## config.mk

```make
export PLATFORM = asap7
export DESIGN_NAME = sum_seq_ctrl
export DESIGN_NICKNAME = d
export VERILOG_FILES = /design/src/rtl/sum_pkg.sv /design/src/rtl/sum4b_ci.sv /design/src/rtl/sum_seq_ctrl.sv
export SDC_FILE = /design/constraint.sdc
export NUM_CORES = 1
export LEC_CHECK = 0
export BUFFER_PORTS_ARGS = -buffer_cell BUFx2_ASAP7_75t_R
export CORE_MARGIN = 1.5
export CORE_UTILIZATION = 45
export CORNER = BC
export CTS_CLUSTER_SIZE = 20
export DETAILED_ROUTE_END_ITERATION = 8
export HOLD_SLACK_MARGIN = 2.0
export PLACE_DENSITY = 0.7
export SYNTH_ARGS = -nofsm -noshare
export SYNTH_HDL_FRONTEND = slang
export SYNTH_SLANG_ARGS = --single-unit
```

## constraint.sdc

```tcl
# times in ps, capacitances in fF
create_clock -name clk -period 340 [get_ports clk]
set_input_delay 17 -clock clk [delete_from_list [all_inputs] [get_ports clk]]
set_output_delay 17 -clock clk [all_outputs]
set_load 1 [all_outputs]
```

## src/rtl/sum_pkg.sv

```systemverilog
// Shared constants and FSM state type for the nibble-serial adder sequencer.
package sum_pkg;

    localparam int NIB_W = 4;

    typedef enum logic [1:0] {
        ST_IDLE = 2'd0,
        ST_RUN  = 2'd1,
        ST_DONE = 2'd2
    } state_e;

endpackage

```

## src/rtl/sum4b_ci.sv

```systemverilog
// 4-bit ripple-carry adder with carry-in, built from single-bit full-adder cells.
// sum1b is the full-adder cell; sum4b_ci chains NIB_W of them.
module sum1b (
    input  logic i_a,
    input  logic i_b,
    input  logic i_ci,
    output logic o_s,
    output logic o_co
);

    assign o_s  = i_a ^ i_b ^ i_ci;
    assign o_co = (i_a & i_b) | (i_ci & (i_a ^ i_b));

endmodule

module sum4b_ci
    import sum_pkg::*;
(
    input  logic [NIB_W-1:0] i_a,
    input  logic [NIB_W-1:0] i_b,
    input  logic             i_ci,
    output logic [NIB_W-1:0] o_s,
    output logic             o_co
);

    logic [NIB_W:0] w_c;

    assign w_c[0] = i_ci;

    for (genvar g = 0; g < NIB_W; g++) begin : g_bit
        sum1b u_fa (
            .i_a  (i_a[g]),
            .i_b  (i_b[g]),
            .i_ci (w_c[g]),
            .o_s  (o_s[g]),
            .o_co (w_c[g+1])
        );
    end

    assign o_co = w_c[NIB_W];

endmodule

```

## src/rtl/sum_seq_ctrl.sv

```systemverilog
// Wide adder sequencer: reuses one 4-bit adder over NIBBLES cycles, LS nibble first.
// Optional subtract mode with signed-overflow flag when SUM_SEQ_SUB_EN is defined.
module sum_seq_ctrl
    import sum_pkg::*;
#(
    parameter  int NIBBLES = 4,
    localparam int W       = NIB_W * NIBBLES,
    localparam int IDX_W   = (NIBBLES > 1) ? $clog2(NIBBLES) : 1
)(
    input  logic         clk,
    input  logic         rst_n,
    input  logic         start,
    input  logic [W-1:0] A,
    input  logic [W-1:0] B,
    input  logic         Ci,
    output logic         busy,
    output logic         done,
    output logic [W-1:0] So,
    output logic         Co
`ifdef SUM_SEQ_SUB_EN
    ,
    input  logic         Sub,
    output logic         Ov
`endif
);

    state_e             r_state;
    state_e             w_state_nxt;
    logic [IDX_W-1:0]   r_idx;
    logic               r_carry;
    logic [W-1:0]       r_opa;
    logic [W-1:0]       r_opb;
    logic [W-1:0]       r_so;
    logic               r_co;
    logic               r_busy;
    logic               r_done;
    logic               w_last;
    logic [NIB_W-1:0]   w_nib_a;
    logic [NIB_W-1:0]   w_nib_b;
    logic [NIB_W-1:0]   w_nib_s;
    logic               w_nib_co;
`ifdef SUM_SEQ_SUB_EN
    logic               r_ov;
    logic               w_c_msb;
`endif

    assign w_last  = (r_idx == IDX_W'(NIBBLES - 1));
    assign w_nib_a = r_opa[int'(r_idx) * NIB_W +: NIB_W];
    assign w_nib_b = r_opb[int'(r_idx) * NIB_W +: NIB_W];

    sum4b_ci u_nib_add (
        .i_a  (w_nib_a),
        .i_b  (w_nib_b),
        .i_ci (r_carry),
        .o_s  (w_nib_s),
        .o_co (w_nib_co)
    );

`ifdef SUM_SEQ_SUB_EN
    // Carry into the top bit is recovered from that bit's sum and operand bits.
    assign w_c_msb = w_nib_s[NIB_W-1] ^ w_nib_a[NIB_W-1] ^ w_nib_b[NIB_W-1];
`endif

    // State register.
    always_ff @(posedge clk or negedge rst_n) begin
        if (!rst_n) begin
            r_state <= ST_IDLE;
        end else begin
            r_state <= w_state_nxt;
        end
    end

    // Next-state logic; start is only looked at in IDLE.
    always_comb begin
        w_state_nxt = r_state;
        case (r_state)
            ST_IDLE: begin
                if (start) begin
                    w_state_nxt = ST_RUN;
                end else begin
                    w_state_nxt = ST_IDLE;
                end
            end
            ST_RUN: begin
                if (w_last) begin
                    w_state_nxt = ST_DONE;
                end else begin
                    w_state_nxt = ST_RUN;
                end
            end
            ST_DONE: w_state_nxt = ST_IDLE;
            default: w_state_nxt = ST_IDLE;
        endcase
    end

    // Operand capture, per-nibble result write-back, carry chaining and flags.
    always_ff @(posedge clk or negedge rst_n) begin
        if (!rst_n) begin
            r_idx   <= '0;
            r_carry <= 1'b0;
            r_opa   <= '0;
            r_opb   <= '0;
            r_so    <= '0;
            r_co    <= 1'b0;
            r_busy  <= 1'b0;
            r_done  <= 1'b0;
`ifdef SUM_SEQ_SUB_EN
            r_ov    <= 1'b0;
`endif
        end else begin
            r_busy <= (w_state_nxt == ST_RUN);
            r_done <= (w_state_nxt == ST_DONE);
            case (r_state)
                ST_IDLE: begin
                    if (start) begin
                        r_opa <= A;
                        r_idx <= '0;
                        r_so  <= '0;
                        r_co  <= 1'b0;
`ifdef SUM_SEQ_SUB_EN
                        // Subtract as A + ~B + 1; Ci is irrelevant then.
                        r_opb   <= Sub ? ~B : B;
                        r_carry <= Sub ? 1'b1 : Ci;
`else
                        r_opb   <= B;
                        r_carry <= Ci;
`endif
                    end
                end
                ST_RUN: begin
                    r_so[int'(r_idx) * NIB_W +: NIB_W] <= w_nib_s;
                    r_carry <= w_nib_co;
                    // Index parks on the last nibble instead of wrapping.
                    if (w_last) begin
                        r_co <= w_nib_co;
`ifdef SUM_SEQ_SUB_EN
                        r_ov <= w_c_msb ^ w_nib_co;
`endif
                    end else begin
                        r_idx <= r_idx + IDX_W'(1);
                    end
                end
                default: begin
                end
            endcase
        end
    end

    assign busy = r_busy;
    assign done = r_done;
    assign So   = r_so;
    assign Co   = r_co;
`ifdef SUM_SEQ_SUB_EN
    assign Ov   = r_ov;
`endif

endmodule

```

* After elaboration in Yosys (flattened, before gate mapping)
Cells that the tools add are included.
Storage, ports and cells: latch bits 0, bits in read-only memories 0, logic and storage cells 62, memories kept 0, input bits 36, output and inout port bits 19, bits in registers 56, memory bits (writable) 0
Cells by class: add/sub/neg operators 2, divide/modulo/power cells 0, order comparisons 0, $mul 0, equality and inequality tests 7, bitwise gates (word level) 20, multiplexer cells 14, reduce and logical (&&, ||, !) cells 6, shift-type cells 4
Operator list (count):
- $neg A4 Y33 | 1
- $shift A4 B33 Y16 const A | 1
- $shiftx A4 B33 Y16 | 1
- $pmux W16 S2 | 1
- $shiftx A16 B5 Y4 | 2
- $bwmux W16 | 1
- $mux W16 | 1
- $and A1 B1 Y1 | 8
- $pmux W2 S2 | 2
- $xor A1 B1 Y1 | 8
- $mux W2 | 3
- $ne A2 B2 Y1 const B | 3
- $reduce_and A3 Y1 | 2
- $eq A2 B1 Y1 const B | 2
- $eq A2 B2 Y1 const B | 2
- $mux W1 | 4
- $or A1 B1 Y1 | 4
- $pmux W1 S2 | 2
- $reduce_and A2 Y1 | 2
- $add A2 B1 Y2 const B | 1
- $logic_not A2 Y1 | 1
- $reduce_bool A2 Y1 | 1

* Depth between registers and ports, before layout
word-level depth 12, mapped depth 14, mapped depth without buffers 12

* By module
A second synthesis with hierarchy kept.
Unflattened totals: cell total of the unflattened synthesis 283, area, all modules 41.393 µm²
Modules (own cells, without submodules):
- sum_seq_ctrl | times used 1, seq. area each 20.470 µm², cells each 271, area an instance 39.993 µm²
- sum1b | times used 4, seq. area each 0.000 µm², cells each 3, area an instance 0.350 µm²

* Least setup slack after synthesis
No wires, ideal clock.
path kind reg2reg, start point register r_idx[0], end point register r_so[7], in the netlist So[7], stages on the path, launching flop included 15, required time 325.4 ps, path slack -1.7 ps, arrival time 327.1 ps, path buffers 2, period minus slack after synthesis 341.7 ps, setup time 14.6 ps, cell sequence DFFASRHQNx1 > BUFx6f > BUFx2 > NAND2x1 > OA211x2 > NOR2x1 > FAx1 > FAx1 > INVx1 > FAx1 > INVx1 > FAx1 > INVx1 > AND5x1 > AO21x2
Between the ends: cells in the longest elaborated chain, start to end 12, elaborated cells on any way between the ends 24, classes of those cells add/sub (1); shift (4); mux (2); bitwise (17)
Ends and longest elaborated chain:
- start: declaration | line sum_seq_ctrl.sv:29 | logic [IDX_W-1:0] r_idx;
- start signal: assignment | line sum_seq_ctrl.sv:140 | r_idx <= r_idx + IDX_W'(1);
- $shiftx A16 B5 Y4 (on tied branches) | line sum_seq_ctrl.sv:48, sum_seq_ctrl.sv:49
- $xor A1 B1 Y1 | line sum4b_ci.sv:11, sum4b_ci.sv:12
- $and A1 B1 Y1 | line sum4b_ci.sv:12 | assign o_co = (i_a & i_b) | (i_ci & (i_a ^ i_b));
- $or A1 B1 Y1 | line sum4b_ci.sv:12
- $and A1 B1 Y1 | line sum4b_ci.sv:12
- $or A1 B1 Y1 | line sum4b_ci.sv:12
- $and A1 B1 Y1 | line sum4b_ci.sv:12
- $or A1 B1 Y1 | line sum4b_ci.sv:12
- $xor A1 B1 Y1 | line sum4b_ci.sv:11 | assign o_s = i_a ^ i_b ^ i_ci;
- $shiftx A4 B33 Y16 | line sum_seq_ctrl.sv:131 | r_so[int'(r_idx) * NIB_W +: NIB_W] <= w_nib_s;
- $bwmux W16 * | line sum_seq_ctrl.sv:131
- $pmux W16 S2 * | line sum_seq_ctrl.sv:113 | case (r_state)
- end signal: indexed assignment | line sum_seq_ctrl.sv:131
- end: declaration | line sum_seq_ctrl.sv:33 | logic [W-1:0] r_so;
Every way passes the cells marked *; elsewhere a longest branch is shown, timed or not. A chain may end at the register's enable or synchronous reset.

* Worst setup path after layout
start point register r_idx[1], end point register r_so[11], in the netlist So[11]
Same word-level chain as after synthesis.

==> impl_metrics.py <==
metrics = {
    "pwr": {
        "clockPowerShare_pct": 6.6,
        "p_int_mw": 0.891,
        "p_leak_nw": 23.9,
        "seqPwrFrac_pct": 31.1,
        "ir_drop_mv": 11.5,
        "combPwrFrac_pct": 62.3,
        "p_per_area_mw_per_mm2": 28800,
        "netSwitchingPower_mw": 0.666,
        "sw_frac_of_total_pct": 42.8,
        "p_total_mw": 1.56,
    },
    "timing": {
        "worst_hold_slack_ps": -8.08,
        "max_freq_mhz": 3110,
        "finalSetupTns_ps": 0,
        "fin_crit_ps": 322,
        "finalCritPeriodShare_pct": 94.6,
        "setup_viol": 0,
        "worst_pin_slew_ps": 234,
        "rsz0062_at_grt": "false",
        "drv_slew": 0,
        "relSlewSlack_pct": 27.0,
        "setup_ws_ps": 18.5,
        "fin_worst_skew_ps": 4.97,
        "hold_violations": 8,
    },
    "synth": {
        "ys_seq_area_share_pct": 48.3,
        "netlist_instances": 282,
        "ys_top_cells_by_area": "DFFASRHQNx1 48%, NOR2x1 8.9%, AO21x2 7.2%, AO21x1 3.9%, INVx1 3.7%",
        "synth_top_area_share_pct": 48.3,
        "synth_flop_cell": "DFFASRHQNx1",
        "ys_warn_count": 1,
        "netlist_area_um2": 42.4,
        "yosysTopAreaCell": "DFFASRHQNx1",
        "ys_ff_latch": 54,
        "avgSynthCellArea_um2": 0.150,
        "synth_common_cells": "54 x DFFASRHQNx1, 43 x NOR2x1, 36 x INVx1, 30 x AO21x2, 19 x AO21x1",
        "async_flop_share_pct": 100,
        "ys_types": 31,
        "synth.most_common_cell": "DFFASRHQNx1",
    },
    "detailed_routing": {
        "dr_total_vias": 3073,
        "route.detailed.drc": 0,
        "firstDrtPassIters": 4,
        "antenna_left": 0,
        "m3WireLength_um": 397,
        "wl_m4_um": 72,
        "wl_per_cell_um": 1.54,
        "drt_iter0_markers": 113,
        "routed_wl_um": 799,
        "drt-m2-wl_um": 301,
        "vias_per_cell": 5.92,
    },
    "critical_path": {
        "path_common_cell": "FAx1",
        "crit_type": "flip-flop to flip-flop",
        "cp.required_ps": 370,
        "critPathArrivalTime_ps": 351,
        "cp-startpoint": "r_idx[1]",
        "critPathCapture": "So[11]",
        "rr_worst_depth": 12,
        "crit_path_top_delay_cell": "DFFASRHQNx1",
        "critPathMaxStageDelay_ps": 59,
        "timing.rr.end": "So[11]",
        "endpoint_kind": "flip-flop",
        "crit_path_cell_trace": "INVx3, OA211x2, NOR2x1, FAx1, FAx1, INVx1, FAx1, INVx1, FAx1, INVx1, AND5x1, AO21x1",
        "critPathLaunchType": "flip-flop",
        "rrSetupSlack_ps": 18,
        "r2r-start": "r_idx[1]",
        "crit_fanout": 15,
    },
    "cells_and_area": {
        "fillers": 505,
        "area_delta_synth_final_pct": 27.7,
        "nNetsFinal": 488,
        "drive_gt1_share_pct": 43.2,
        "num_antenna_cells": 0,
        "utilization_pct": 59.2,
    },
    "clock_tree": {
        "cts.sinks": 54,
        "clk-insertion-delay-late_ps": 43,
        "root_buffer": "BUFx2",
        "clk_pin_slew_ps": 35,
        "numCtsBuffers": 5,
        "htreeDepth": 2,
        "cts_tree": "done",
        "cts_buffer_depth": 2,
    },
    "floorplanning": {
        "start_util_pct": 46.4,
        "row_count": 35,
        "die_h_um": 12.7,
        "die_width_um": 12.7,
        "ios": 55,
        "core-area_um2": 91.3,
        "dieArea_um2": 161,
    },
    "global_routing": {
        "track_usage_pct": 6.21,
        "grt_pass1_vias": 3008,
        "grt_pass1_wl_um": 1370,
        "grt-ovfl-total": 0,
        "grt_max_degree": 75,
    },
    "placement": {
        "io_buffer_count": 54,
        "place_ws_ps": 18.6,
        "post-dp-hpwl_um": 571,
        "place_congestion": 0.534,
    },
    "min_path": {
        "hold_path_class": "input port to asynchronous set/reset pin",
    },
    "run_status": {
        "status": "complete, but fails checks",
        "violations": "negative hold slack",
    },
    "flow_run": {
        "cap_viol_max_count": 0,
    },
}
[through the flow]
step / std cells / area, um^2
final: 519 / 54.1
after floorplan: 335 / 44.7
after detailed placement: 445 / 48.7
after global routing: 519 / 54.1
after CTS: 518 / 54.0
after global placement: 445 / 48.7
[layout by cell type, fill, tap and decap left out, drive strengths merged, types with 4 or more instances in the layout]
| cell | instances |
|---|---|
| OR2 | 7 |
| OAI22 | 8 |
| BUF | 135 |
| AO21 | 49 |
| OA211 | 11 |
| OR4 | 4 |
| FA | 4 |
| OAI21 | 7 |
| AND5 | 8 |
| INV | 41 |
| DFFASRHQN | 54 |
| NOR2 | 43 |
| NAND2 | 11 |
| TIEHI | 54 |
[power by group through the flow]
stage	logic, mW	registers, mW	clock network (mW)
floorplan	0.837	0.471	0
global placement	0.934	0.492	0
detailed placement	0.940	0.493	0
CTS	0.959	0.485	0.105
global route	1.01	0.492	0.111
finish	0.971	0.484	0.103
[routing by layer]
metal	global-route usage, %	vias up	share of wire (%)
M1	-	1197	-
M7	0	-	0
M6	0	0	0
M3	12.5	175	50
M5	1.70	0	3.5
M2	13.9	1670	38
M4	2.26	31	9.0
[worst min path at each step]
| stage | cells after the start | slack [ps] | to |
|---|---|---|---|
| finish | 1 | -8 | So[13] |
| detailed placement | 2 | 32 | r_opb[2] |
| floorplan | 0 | 0.1 | Co |
| CTS | 4 | 4 | r_carry |
| global route | 4 | 3 | r_carry |
| global placement | 2 | 32 | r_opb[3] |
[sequential cells by signal, indices dropped and copies added, names as in the netlist]
signal / flops
Co: 1
So: 16
done: 1
r_carry: 1
r_idx: 2
r_opa: 16
r_opb: 16
r_state: 1
[critical path, delay by kind of cell, from the launching register on]
family / cells / cell delay (ps)
adder cells (fa/ha/maj): 4 / 100
buffers and inverters: 4 / 60
flip-flops: 1 / 59
AO/OA/AOI/OAI: 2 / 46
AND/OR/NAND/NOR: 2 / 43
[final cells by class]
class / instances / area (um^2) / area share, %
flip-flops and latches: 54 / 20.5 / 37.8
inverters: 40 / 1.84 / 3.40
multi-input cells: 165 / 17.2 / 31.8
well taps: 70 / 2.04 / 3.77
clock buffers: 7 / 0.510 / 0.943
repair buffers: 128 / 9.58 / 17.7
tie cells: 54 / 2.36 / 4.37
clock inverters: 1 / 0.0729 / 0.135
[what timing repair did]
| item | CTS | global route |
|---|---|---|
| setup buffers | 0 | 1 |
| endpoints found under the hold margin | 35 | 0 |
| setup endpoints to repair | 0 | 2 |
| resized for setup | 0 | 0 |
| hold buffers | 65 | 0 |
[cell families (layout without fill, tap and decap cells)]
group	after synthesis	after routing	share of synthesized area [%]
fa+ha+maj	4	4	1.93
simple gates	78	78	17.1
flops	54	54	48.3
buf+inv	62	176	10.9
other cells	1	54	0.103
compound gates	83	83	21.6
No activity file was read; power rests on OpenSTA's default activity.
